`src/rtl/hilo_mul_seq_if.sv`:
```
// Bundle between the CPU pipeline and the HI/LO multiply stage,
// including the operand/product path to the external combinational multiplier.
interface hilo_mul_seq_if;
  logic        start;
  logic [31:0] op_a;
  logic [31:0] op_b;
  logic [31:0] mul_x;
  logic [31:0] mul_y;
  logic [63:0] mul_product;
  logic        hi_we;
  logic        lo_we;
  logic [31:0] wr_data;
  logic        hilo_rd;
  logic [31:0] hi;
  logic [31:0] lo;
  logic        busy;
  logic        done;
  logic        stall;

  modport master (
    output start, op_a, op_b, mul_product, hi_we, lo_we, wr_data, hilo_rd,
    input  mul_x, mul_y, hi, lo, busy, done, stall
  );

  modport slave (
    input  start, op_a, op_b, mul_product, hi_we, lo_we, wr_data, hilo_rd,
    output mul_x, mul_y, hi, lo, busy, done, stall
  );
endinterface

```
`src/rtl/hilo_mul_seq.sv`:
```
// Holds operands on the Booth multiplier for a fixed settle window, then
// captures the 64-bit product into HI/LO; also serves mthi/mtlo and read stalls.
module hilo_mul_seq #(
  parameter int MUL_LATENCY = 2
) (
  input  logic           clk,
  input  logic           rst_n,
  hilo_mul_seq_if.slave  bus
);

  typedef enum logic {IDLE, SETTLE} state_t;

  state_t      state_reg, state_next;
  logic [3:0]  count_reg, count_next;
  logic [31:0] mul_x_reg, mul_x_next;
  logic [31:0] mul_y_reg, mul_y_next;
  logic [31:0] hi_reg, hi_next;
  logic [31:0] lo_reg, lo_next;
  logic        done_reg, done_next;

  always_ff @(posedge clk or negedge rst_n) begin
    if (!rst_n) begin
      state_reg <= IDLE;
      count_reg <= '0;
      mul_x_reg <= '0;
      mul_y_reg <= '0;
      hi_reg    <= '0;
      lo_reg    <= '0;
      done_reg  <= 1'b0;
    end else begin
      state_reg <= state_next;
      count_reg <= count_next;
      mul_x_reg <= mul_x_next;
      mul_y_reg <= mul_y_next;
      hi_reg    <= hi_next;
      lo_reg    <= lo_next;
      done_reg  <= done_next;
    end
  end

  always_comb begin
    state_next = state_reg;
    count_next = count_reg;
    mul_x_next = mul_x_reg;
    mul_y_next = mul_y_reg;
    hi_next    = hi_reg;
    lo_next    = lo_reg;
    done_next  = 1'b0;

    case (state_reg)
      IDLE: begin
        if (bus.start) begin
          mul_x_next = bus.op_a;
          mul_y_next = bus.op_b;
          count_next = 4'(MUL_LATENCY - 1);
          state_next = SETTLE;
        end
      end
      SETTLE: begin
        if (count_reg == '0) begin
          hi_next    = bus.mul_product[63:32];
          lo_next    = bus.mul_product[31:0];
          done_next  = 1'b1;
          state_next = IDLE;
        end else begin
          count_next = count_reg - 4'd1;
        end
      end
      default: state_next = IDLE;
    endcase

    // Direct writes are applied last so they override a same-edge capture.
    if (bus.hi_we) hi_next = bus.wr_data;
    if (bus.lo_we) lo_next = bus.wr_data;
  end

  assign bus.mul_x = mul_x_reg;
  assign bus.mul_y = mul_y_reg;
  assign bus.hi    = hi_reg;
  assign bus.lo    = lo_reg;
  assign bus.busy  = (state_reg == SETTLE);
  assign bus.done  = done_reg;
  assign bus.stall = bus.hilo_rd & ((state_reg == SETTLE) | ((state_reg == IDLE) & bus.start));

endmodule

```
`src/flat_wrapper.sv`:
```
// flat-port wrapper written by rule: the top's interface ports become plain ports
module hilo_mul_seq_flat 
#(
  parameter int MUL_LATENCY = 2
)
  (clk, rst_n, bus_start, bus_op_a, bus_op_b, bus_mul_product, bus_hi_we, bus_lo_we, bus_wr_data, bus_hilo_rd, bus_mul_x, bus_mul_y, bus_hi, bus_lo, bus_busy, bus_done, bus_stall);
  hilo_mul_seq_if bus_i ();
  input  logic clk;
  input  logic rst_n;
  input wire logic [$bits(bus_i.start)-1:0] bus_start;
  input wire logic [$bits(bus_i.op_a)-1:0] bus_op_a;
  input wire logic [$bits(bus_i.op_b)-1:0] bus_op_b;
  input wire logic [$bits(bus_i.mul_product)-1:0] bus_mul_product;
  input wire logic [$bits(bus_i.hi_we)-1:0] bus_hi_we;
  input wire logic [$bits(bus_i.lo_we)-1:0] bus_lo_we;
  input wire logic [$bits(bus_i.wr_data)-1:0] bus_wr_data;
  input wire logic [$bits(bus_i.hilo_rd)-1:0] bus_hilo_rd;
  output wire logic [$bits(bus_i.mul_x)-1:0] bus_mul_x;
  output wire logic [$bits(bus_i.mul_y)-1:0] bus_mul_y;
  output wire logic [$bits(bus_i.hi)-1:0] bus_hi;
  output wire logic [$bits(bus_i.lo)-1:0] bus_lo;
  output wire logic [$bits(bus_i.busy)-1:0] bus_busy;
  output wire logic [$bits(bus_i.done)-1:0] bus_done;
  output wire logic [$bits(bus_i.stall)-1:0] bus_stall;
  assign bus_i.start = bus_start;
  assign bus_i.op_a = bus_op_a;
  assign bus_i.op_b = bus_op_b;
  assign bus_i.mul_product = bus_mul_product;
  assign bus_i.hi_we = bus_hi_we;
  assign bus_i.lo_we = bus_lo_we;
  assign bus_i.wr_data = bus_wr_data;
  assign bus_i.hilo_rd = bus_hilo_rd;
  assign bus_mul_x = bus_i.mul_x;
  assign bus_mul_y = bus_i.mul_y;
  assign bus_hi = bus_i.hi;
  assign bus_lo = bus_i.lo;
  assign bus_busy = bus_i.busy;
  assign bus_done = bus_i.done;
  assign bus_stall = bus_i.stall;
  hilo_mul_seq #(.MUL_LATENCY(MUL_LATENCY)) u_core (.clk(clk), .rst_n(rst_n), .bus(bus_i));
endmodule
```
`config.mk`:
```
export PLATFORM = asap7
export DESIGN_NAME = hilo_mul_seq_flat
export DESIGN_NICKNAME = d
export VERILOG_FILES = /design/src/rtl/hilo_mul_seq_if.sv /design/src/rtl/hilo_mul_seq.sv /design/src/flat_wrapper.sv
export SDC_FILE = /design/constraint.sdc
export NUM_CORES = 1
export LEC_CHECK = 0
export BUFFER_PORTS_ARGS = -buffer_cell BUFx2_ASAP7_75t_R
export CAP_MARGIN = 20
export CORE_AREA = 1.5 1.5 18 18.2
export CORNER = BC
export CTS_CLUSTER_DIAMETER = 15
export DETAILED_ROUTE_END_ITERATION = 6
export DIE_AREA = 0 0 19.5 19.7
export GPL_TIMING_DRIVEN = 0
export PLACE_DENSITY = 0.72
export SLEW_MARGIN = 20
export SYNTH_ARGS = -nofsm -noshare
export SYNTH_HDL_FRONTEND = slang
export SYNTH_SLANG_ARGS = --single-unit
```
`constraint.sdc`:
```
# times in ps, capacitances in fF
create_clock -name clk -period 501 [get_ports clk]
set_input_delay 100.2 -clock clk [delete_from_list [all_inputs] [get_ports clk]]
set_output_delay 100.2 -clock clk [all_outputs]
set_load 1 [all_outputs]
```
# Word level (Yosys, flattened, before mapping)
# Index checks and enable logic that the tools add are counted.
[totals]
register_bits = 134
latchBits = 0
mem_bits_rw = 0
romBits = 0
inputBits = 166
out_inout_bits = 131
wordCells = 37
mem_count = 0
[classes]
add_sub_neg = 1
multipliers = 0
n_div = 0
order_cmp = 0
n_eq_ne = 2
shifts = 0
muxes = 14
n_bitwise = 4
n_reduce_logical = 9
[op_table]
columns = ["operator", "n"]
rows = [
  ["2-to-1 mux 32 bit", 6],
  ["2-to-1 mux 4 bit", 2],
  ["case mux 4 bit (2 select lines)", 1],
  ["AND reduction 2 bit", 4],
  ["nonzero test 2 bit", 4],
  ["logical NOT 4 bit", 1],
  ["2-to-1 mux 1 bit", 4],
  ["!= test 2 bit (second input constant)", 2],
  ["subtractor 4 x 1 -> 4 bit (second input constant)", 1],
  ["AND 1 bit", 2],
  ["case mux 1 bit (2 select lines)", 1],
  ["NOT 1 bit", 1],
  ["OR 1 bit", 1],
]

# Longest topological paths before layout
# Gate-level depths: netlist (run 1).
[depth]
word_depth = 4
depth_mapped = 6
depth_no_buf = 3

# Worst setup path after synthesis (run 1)
# No wires, ideal clock.
[synth_timing]
path_kind = "input -> output"
from = "input port bus_start"
to = "output port bus_stall"
t_arrival_ps = 155.2
required_ps = 400.8
path_slack_ps = 245.6
path_stages = 3
path_buffers = 1
cell_sequence = "BUFx2 OR2x2 AND2x2"
[synth_via]
elab_chain_len = 3
[synth_lines]
columns = ["item", "line", "source"]
rows = [
  ["start: declaration", "flat_wrapper.sv:10", "input wire logic [$bits(bus_i.start)-1:0] bus_start;"],
  ["AND 1 bit", "hilo_mul_seq.sv:83", "assign bus.stall = bus.hilo_rd & ((state_reg == SETTLE) | ((state_reg == IDLE) & bus.start));"],
  ["OR 1 bit", "hilo_mul_seq.sv:83", ""],
  ["AND 1 bit", "hilo_mul_seq.sv:83", ""],
  ["end: declaration", "flat_wrapper.sv:24", "output wire logic [$bits(bus_i.stall)-1:0] bus_stall;"],
]
# No other way between the ends.

# Worst setup path in the final report (run 1)
[layout_timing]
from = "register u_core.state_reg (netlist: u_core.bus.busy)"
to = "output port bus_stall"
[layout_via]
elab_chain_len = 4
[layout_lines]
columns = ["item", "line", "source"]
rows = [
  ["start: declaration", "hilo_mul_seq.sv:13", "state_t state_reg, state_next;"],
  ["start signal: assignment", "hilo_mul_seq.sv:31", "state_reg <= state_next;"],
  ["NOT 1 bit (no line)", "n/a", ""],
  ["AND 1 bit", "hilo_mul_seq.sv:83", ""],
  ["OR 1 bit *", "hilo_mul_seq.sv:83", ""],
  ["AND 1 bit *", "hilo_mul_seq.sv:83", ""],
]
# Mark *: on every way between the ends. The rest lies on a longest branch, timed or not.

==> results of run 1 <==
==> cell type report <==
| cell class | instances | area [sq um] |
|---|---|---|
| fillers | 1490 | 114.7 |
| multi-input cells | 435 | 53.61 |
| flip-flops and latches | 134 | 50.80 |
| repair buffers | 296 | 22.10 |
| plain buffers | 87 | 8.471 |
| inverters | 166 | 7.275 |
| tie cells | 134 | 5.861 |
| clock buffers | 23 | 4.068 |
| well taps | 122 | 3.558 |
| clock inverters | 9 | 0.8165 |
==> cells by family (layout without fill, tap and decap cells) <==
group	after synthesis	after routing	synth area share
AND/OR/NAND/NOR	265	265	0.2129
buffers and inverters	253	581	0.1310
AO/OA/AOI/OAI	170	170	0.2331
flip-flops	134	134	0.4226
other	1	134	0.0003639
==> critical path, stage by stage, from the launching register on <==
cell,delay (ps)
DFFASRHQNx1,39
BUFx3,21
INVx2,12
BUFx4f,23
BUFx12f,20
OR2x2,22
AND2x2,15
BUFx2,13
==> worst paths after layout <==
kind,start,slack (ps),cells after the start,to
setup / recovery,u_core.bus.busy$_DFF_PN0_,161,7,bus_stall
hold / removal,rst_n,44,1,u_core.bus.mul_x[18]$_DFFE_PN0P_
setup reg to reg,u_core.bus.busy$_DFF_PN0_,308,5,u_core.bus.hi[28]$_DFFE_PN0P_
hold reg to reg,u_core.bus.mul_x[16]$_DFFE_PN0P_,48,2,u_core.bus.mul_x[16]$_DFFE_PN0P_
max in group asynchronous,rst_n,350,3,u_core.bus.hi[0]$_DFFE_PN0P_
min in group clk,u_core.bus.mul_x[16]$_DFFE_PN0P_,48,2,u_core.bus.mul_x[16]$_DFFE_PN0P_
==> metal layers <==
| metal | vias to the layer above | global-route usage | wire [um] |
|---|---|---|---|
| M5 | 0 | 0.06221 | 339 |
| M7 | - | 0 | 0 |
| M4 | 257 | 0.03524 | 394 |
| M3 | 798 | 0.2042 | 1603 |
| M2 | 5271 | 0.2427 | 1267 |
| M1 | 3577 | - | - |
| M6 | 0 | 0 | 0 |
==> cell usage after synthesis (all sizes together) <==
master	instances	area [sq um]
NOR2	2	0.1750
AO211	30	6.998
AND2	4	0.3499
TIEHI	1	0.04374
OR2	2	0.1750
AND4	62	6.809
NAND3	1	0.1604
OAI22	1	0.1458
OA211	4	0.4666
OA21	3	0.3062
AOI22	2	0.2916
INV	166	7.275
NAND2	66	5.774
AO22	1	0.1312
AO21	65	5.686
DFFASRHQN	134	50.80
OR3	31	2.712
OA31	64	14.00
OR5	32	3.732
BUF	87	8.471
AND3	65	5.701
==> power breakdown <==
| group | internal [mW] | leakage (nW) | switching (mW) |
|---|---|---|---|
| sequential | 0.614 | 15.7 | 0.0496 |
| clock | 0.233 | 4.38 | 0.178 |
| combinational | 0.587 | 55.7 | 0.589 |
| total | 1.43 | 75.8 | 0.816 |
==> qor.txt, run 1 <==
status = finished clean
standard-cell rows = 61
Placed Cells = 1,374
placeable core region = 271.3 sq um
Unique masters post-synth = 28
largest net degree at the start of global routing = 58
Post-route DRC = 0
required time worst endpoint = 401 ps
Final Max Tran Viols = 0
first-pass GRT wire length = 5250 um
Netlist Area Pre-Place = 120.2 sq um
Die Span X = 19.50 um
Final ANT Viol Nets = 0
Starting Density = 0.4431
Post-Route Setup TNS = 0 ps
setup ws final = 161.2 ps
Final Skew = 4.138 ps
Max Fanout on Critical Path = 10
max_cap viols = 0
Startpoint Class = flop
All-Layer GR Usage = 0.1099
Cell Area, Placed = 151.7 sq um
Final min period = 339.8 ps
RSZ-0062 raised after global routing = no
port bufs = 294
pre-CTS setup slack = 202.5 ps
CTS tree = done
Worst-Margin Slew = 112.8 ps
Post-Syn Instances = 823
DR vias/cell = 7.043
layout cell share with drive strength beyond 1 = 0.4338
Lkg Pwr = 75.80 nW
IO Pins = 297
H-tree depth = 4
total number of yosys warnings = 1
final core area utilization = 0.5772
hold slack = 44.19 ps
non-filler cells, final = 1,406
GRT Residual Overflow = 0
cts hold-fix bufs = 0
die area = 384.2 sq um
Vias = 9,903
CTS resizes = 0
power per cell area = 14,370 mW/mm^2
DRT iter0 DRCs = 209
max frequency = 2.943 GHz
critical path data arrival time = 240 ps
most common cell after layout, fill and taps aside = BUFx2
Detailed Routing Iterations Pass 1 = 4
CTS Buf Count = 17
Final Hold Vio Count = 0
worst hold path type = in -> async
GP Congestion = 0.5885
Clock transition at path regs = 12 ps
commonest cells after routing, fill and taps aside = BUFx2 (364), INVx1 (165), DFFASRHQNx1 (134), TIEHIx1 (134), NAND2x1 (66)
hpwl dp = 2834 um
Design Power = 2.250 mW
worst vdd ir = 7486 uV
Sink Count = 134
syn avg cell area = 0.1460 sq um
Root Buffer = BUFx4
Yosys reg bits = 134
sequential area share after synthesis = 0.4226
nets = 1,437
Detailed Route WL = 3604 um
CTS max path bufs = 2
Die Y = 19.70 um
CP Class = reg -> out
DR WL/cell = 2.563 um
Critical Path Sink Type = primary output
Area Growth Syn to Fin = 30.25%
fin area = 156.6 sq um
antenna cells = 0
Final setup viols = 0
Slew Limit Headroom = 0.6475
Setup Buffers After CTS = 0
vias in the first global route = 9,077
Final Cycle Share = 0.6782
Clk Latency, worst-skew pair = 64 ps
(Power assumes the default switching activity.)
==> run 2: changes to the inputs <==
--- a/config.mk
+++ b/config.mk
@@ -5,15 +5,16 @@
 export SDC_FILE = /design/constraint.sdc
 export NUM_CORES = 1
 export LEC_CHECK = 0
+export ABC_AREA = 1
 export BUFFER_PORTS_ARGS = -buffer_cell BUFx2_ASAP7_75t_R
 export CAP_MARGIN = 20
-export CORE_AREA = 1.5 1.5 18 18.2
+export CORE_AREA = 1.5 1.5 17 17.2
 export CORNER = BC
 export CTS_CLUSTER_DIAMETER = 15
 export DETAILED_ROUTE_END_ITERATION = 6
-export DIE_AREA = 0 0 19.5 19.7
+export DIE_AREA = 0 0 18.5 18.7
 export GPL_TIMING_DRIVEN = 0
-export PLACE_DENSITY = 0.72
+export PLACE_DENSITY = 0.76
 export SLEW_MARGIN = 20
 export SYNTH_ARGS = -nofsm -noshare
 export SYNTH_HDL_FRONTEND = slang
==> constraint.sdc (replaced) <==
# times in ps, capacitances in fF
create_clock -name clk -period 280 [get_ports clk]
set_input_delay 56 -clock clk [delete_from_list [all_inputs] [get_ports clk]]
set_output_delay 56 -clock clk [all_outputs]
set_load 1 [all_outputs]
==> qor.txt, run 2 <==
Vias = 8,244
GRT Residual Overflow = 0
Final min period = 235.4 ps
synth top area cells = DFFASRHQNx1 (48%), NAND2x1 (11%), AO21x1 (11%)
Max Fanout on Critical Path = 7
Slew Limit Headroom = 0.6648
GP Congestion = 0.5619
Slowest-stage cell, CP = DFFASRHQNx1
GR Layer Usage M4 = 0.06682
Post-synth top cells = NAND2x1 (139), INVx1 (137), DFFASRHQNx1 (134)
Critical Path Max Stage Delay = 42 ps
CTS max path bufs = 2
Starting Density = 0.4487
Placed Cells = 1,337
Area Growth Syn to Fin = 34.65%
Cell Area, Placed = 138.0 sq um
CP Class = reg -> out
All-Layer GR Usage = 0.09412
Lkg Pwr = 74.23 nW
Worst-Margin Slew = 107.2 ps
xor and xnor area share after synthesis = 0.003008
Final Cycle Share = 0.8407
required time worst endpoint = 224 ps
GR Util M3 = 0.1640
placeable core region = 237.7 sq um
standard-cell rows = 57
die area = 346.0 sq um
worst vdd ir = 7574 uV
Post-Route Setup TNS = 0 ps
first-pass GRT wire length = 4136 um
Post-Syn Instances = 792
M2 usage = 0.2039
Die Y = 18.70 um
Clk Latency, worst-skew pair = 61 ps
total number of yosys warnings = 1
reg2reg setup slack = 100 ps
crit-path cells = BUFx6f > INVx1 > OR2x2 > AND2x2 > BUFx2
Netlist Area Pre-Place = 106.6 sq um
compound-gate portion of the synthesized area = 0.1148
R2R cell count = 6
worst hold path type = in -> async
largest family of logic cells by synthesized area = simple AND/OR/NAND/NOR gates
port bufs = 296
Design Power = 3.540 mW
largest net degree at the start of global routing = 54
H-tree depth = 4
RSZ-0062 raised after global routing = no
Detailed Route WL = 2726 um
Die Span X = 18.50 um
Layout fillers = 1,396
Sink Count = 134
area share of and/or/nand/nor cells after synthesis = 0.3067
Final Hold Vio Count = 0
GR peak layer = M2
area share of the largest cell type after synthesis = 0.4763
reg-to-reg critical path startpoint = u_core.count_reg[1]$_DFFE_PN0P_
max frequency = 4.248 GHz
DRT iter0 DRCs = 204
ys async rst share = 1.000
CTS resizes = 0
Clock transition at path regs = 13 ps
syn avg cell area = 0.1346 sq um
Post-route DRC = 0
vias in the first global route = 7,781
Critical Path Sink Type = primary output
Synth area leader = DFFASRHQNx1
sequential area share after synthesis = 0.4763
non-filler cells, final = 1,370
nets = 1,409
IO Pins = 297
hpwl dp = 2199 um
Final setup viols = 0
DR WL/cell = 1.990 um
critical path data arrival time = 179 ps
Final Skew = 3.257 ps
status = finished clean
adder-cell area share of the yosys netlist = 0
antenna cells = 0
DR vias/cell = 6.018
fin area = 143.6 sq um
commonest cells after routing, fill and taps aside = BUFx2 (329), NAND2x1 (139), INVx1 (137)
Final Max Tran Viols = 0
CTS Buf Count = 17
most common cell after layout, fill and taps aside = BUFx2
Reg-to-Reg End = u_core.bus.hi[24]$_DFFE_PN0P_
CTS tree = done
Unique masters post-synth = 20
Startpoint Class = flop
max_cap viols = 0
layout cell share with drive strength beyond 1 = 0.4053
top-count cell post-synth = NAND2x1
Root Buffer = BUFx4
dominant synthesized flop cell = DFFASRHQNx1
Final ANT Viol Nets = 0
power per cell area = 24,660 mW/mm^2
Yosys reg bits = 134
Detailed Routing Iterations Pass 1 = 4
==> run 2: cell types whose count changed after synthesis, sizes merged, moves of 40 or more <==
| cell | change |
|---|---|
| NAND2 | +131 |
| AND2 | +61 |
| BUF | -40 |
| AND4 | -62 |
| AO21 | +63 |
| OA31 | -64 |
==> run 2: power by group <==
part / total (mW) / internal [mW] / switching (mW)
Combinational: 1.59 / 0.721 / 0.868
Clock: 0.776 / 0.450 / 0.326
Sequential: 1.18 / 1.08 / 0.0902
==> run 2: worst max-delay path, delay by kind of cell, from the launching register on <==
kind / cells / cell delay [ps]
simple gates: 2 / 38
flops: 1 / 42
buf+inv: 3 / 38
==> run 2: area by class of cell <==
cell class,instances,area [sq um],area share
Clock inverter,11,1.239,0.008631
Multi-Input combinational cell,472,45.27,0.3153
Clock buffer,21,4.243,0.02955
Timing Repair Buffer,299,22.32,0.1555
Tie cell,134,5.861,0.04082
Inverter,138,6.080,0.04234
Buffer,47,4.447,0.03097
Tap cell,114,3.324,0.02315
Sequential cell,134,50.80,0.3538
==> run 2: cell families after synthesis <==
kind of cell | Yosys count
xor gates and xnor gates | 2
DFF | 134
AOI/OAI and AO/OA | 137
and+or+nand+nor | 333
other | 1
buffers and inverters | 185
==> run 2: worst max path at each step <==
stage                                          startpoint                            end  slack (ps)  cells past startpoint
after floorplan           u_core.count_reg[1]$_DFFE_PN0P_  u_core.bus.hi[12]$_DFFE_PN0P_         117                      6
after global placement                              rst_n   u_core.bus.hi[3]$_DFFE_PN0P_          51                      1
after detailed placement                        bus_lo_we  u_core.bus.lo[22]$_DFFE_PN0P_          94                      6
after CTS                       u_core.bus.busy$_DFF_PN0_                      bus_stall          43                      5
after global routing            u_core.bus.busy$_DFF_PN0_                      bus_stall          39                      5
final                           u_core.bus.busy$_DFF_PN0_                      bus_stall          45                      5
==> run 2: stage by stage <==
| step | setup slack [ps] | hold WS, ps | util |
|---|---|---|---|
| finish | 44.60 | 14.18 | 0.6041 |
| global route | 38.60 | 11.22 | 0.6041 |
| CTS | 43.00 | 6.001 | 0.6038 |
| detailed placement | 94.23 | 47.54 | 0.5807 |
| global placement | 51.29 | 47.51 | 0.5779 |
| floorplan | 117.4 | 39.10 | - |
==> run 2: metal layers <==
layer | vias to the layer above | wire length [um]
M1 | 3172 | -
M2 | 4335 | 981
M3 | 605 | 1119
M4 | 132 | 462
M5 | 0 | 163
M6 | 0 | 0
M7 | - | 0
==> run 2: what timing repair did <==
action | CTS | global route
hold buffers | 0 | 1
setup endpoints to repair | 0 | 0
hold endpoints to repair | 0 | 1
setup buffers | 0 | 0
==> run 3: changes to the inputs <==
==> constraint.sdc (replaced) <==
# times in ps, capacitances in fF
create_clock -name clk -period 210 [get_ports clk]
set_input_delay 42 -clock clk [delete_from_list [all_inputs] [get_ports clk]]
set_output_delay 42 -clock clk [all_outputs]
set_load 1 [all_outputs]
==> qor.txt, run 3 (synthesis results as in run 2) <==
status = finished clean
RSZ-0062 raised after global routing = no
Detailed Routing Iterations Pass 1 = 4
Detailed Route WL = 2748 um
GRT Residual Overflow = 0
critical path data arrival time = 160 ps
worst hold path type = in -> reg
Area Growth Syn to Fin = 36.40%
Final min period = 202.1 ps
Max Fanout on Critical Path = 2
Startpoint Class = flop
non-filler cells, final = 1,396
Post-route DRC = 0
Lkg Pwr = 75.39 nW
Die Span X = 18.50 um
max frequency = 4.949 GHz
Post-Route Setup TNS = 0 ps
Design Power = 4.731 mW
reg2reg setup slack = 22 ps
Layout fillers = 1,365
commonest cells after routing, fill and taps aside = BUFx2 (354), NAND2x1 (139), INVx1 (136)
Final ANT Viol Nets = 0
Reg-to-Reg End = u_core.bus.hi[1]$_DFFE_PN0P_
min-delay src = bus_op_a[18]
layout cell share with drive strength beyond 1 = 0.4181
placeable core region = 237.7 sq um
CTS tree = done
hold depth = 3
Final setup viols = 0
CP Class = reg -> out
GP Congestion = 0.5619
vias in the first global route = 7,796
DRT iter0 DRCs = 191
max_cap viols = 0
power per cell area = 32,530 mW/mm^2
standard-cell rows = 57
Root Buffer = BUFx4
Vias = 8,379
port bufs = 296
DR WL/cell = 1.968 um
nets = 1,435
Final Max Tran Viols = 0
CTS Buf Count = 17
reg-to-reg critical path startpoint = u_core.bus.busy$_DFF_PN0_
WHS Endpoint = u_core.bus.mul_x[18]$_DFFE_PN0P_
Placed Cells = 1,337
R2R cell count = 7
IO Pins = 297
hold slack = 1.964 ps
hpwl dp = 2199 um
antenna cells = 0
most common cell after layout, fill and taps aside = BUFx2
Die Y = 18.70 um
required time worst endpoint = 168 ps
die area = 346.0 sq um
final core area utilization = 0.6119
Slew Limit Headroom = 0.6891
Worst-Margin Slew = 99.48 ps
largest net degree at the start of global routing = 54
Starting Density = 0.4487
CTS max path bufs = 2
Final Cycle Share = 0.9623
Clk Latency, worst-skew pair = 61 ps
Final Hold Vio Count = 0
H-tree depth = 4
Final Skew = 3.271 ps
All-Layer GR Usage = 0.09416
Sink Count = 134
first-pass GRT wire length = 4138 um
DR vias/cell = 6.002
Clock transition at path regs = 13 ps
worst vdd ir = 10,130 uV
Critical Path Sink Type = primary output
-- run 3: changes by cell type in the layout (fill, tap and decap cells not counted), sizes merged --
cell  previous run  this run
BUF            367       393
-- run 3: layer usage --
layer  global-route usage  routed length [um]
M6                      0                   0
M5                0.03420                 155
M4                0.06537                 474
M2                 0.2051                 975
M7                      0                   0
M3                 0.1642                1142
-- run 3: area by class of cell --
class | count | area [sq um] | area share
well taps | 114 | 3.324 | 0.02285
clock inverters | 11 | 1.239 | 0.008520
flip-flops and latches | 134 | 50.80 | 0.3492
multi-input cells | 472 | 45.27 | 0.3112
plain buffers | 46 | 4.301 | 0.02957
clock buffers | 21 | 4.243 | 0.02917
repair buffers | 326 | 24.32 | 0.1672
tie cells | 134 | 5.861 | 0.04030
inverters | 138 | 6.094 | 0.04190
-- run 3: worst max-delay path, cell delays in order, from the launching register on --
cell and delay [ps]:
DFFASRHQNx1 47, INVx2 9, OR2x2 16, AND2x2 14, BUFx2 13
-- run 3: stage by stage --
step                      worst slack (ps)  cell area, sq um
after floorplan                      47.45             112.5
after global placement              -4.710             137.4
after detailed placement             33.16             138.0
after CTS                           0.1813             143.8
after global routing                 2.837             145.5
final                                7.920             145.5
-- run 3: worst max path at each step --
stage                                               start                            end  slack [ps]  depth (start not counted)
final                           u_core.bus.busy$_DFF_PN0_                      bus_stall           8                          4
after global routing            u_core.bus.busy$_DFF_PN0_                      bus_stall           3                          4
after CTS                       u_core.bus.busy$_DFF_PN0_                      bus_stall         0.2                          5
after detailed placement  u_core.count_reg[1]$_DFFE_PN0P_  u_core.bus.hi[24]$_DFFE_PN0P_          33                          6
after global placement                              rst_n   u_core.bus.hi[3]$_DFFE_PN0P_          -5                          1
after floorplan           u_core.count_reg[1]$_DFFE_PN0P_  u_core.bus.hi[12]$_DFFE_PN0P_          47                          6
-- run 3: what timing repair did --
item | CTS | global route
resized for setup | 1 | 0
pin swaps | 2 | 0
endpoints found under the hold margin | 38 | 26
setup buffers | 2 | 0
hold buffers | 1 | 25
setup endpoints to repair | 1 | 1
-- run 3: report_power, final --
| group | switching (mW) | internal, mW | total (mW) |
|---|---|---|---|
| combinational | 1.16 | 0.968 | 2.13 |
| clock | 0.434 | 0.600 | 1.03 |
| sequential | 0.122 | 1.45 | 1.57 |
| total | 1.72 | 3.02 | 4.73 |
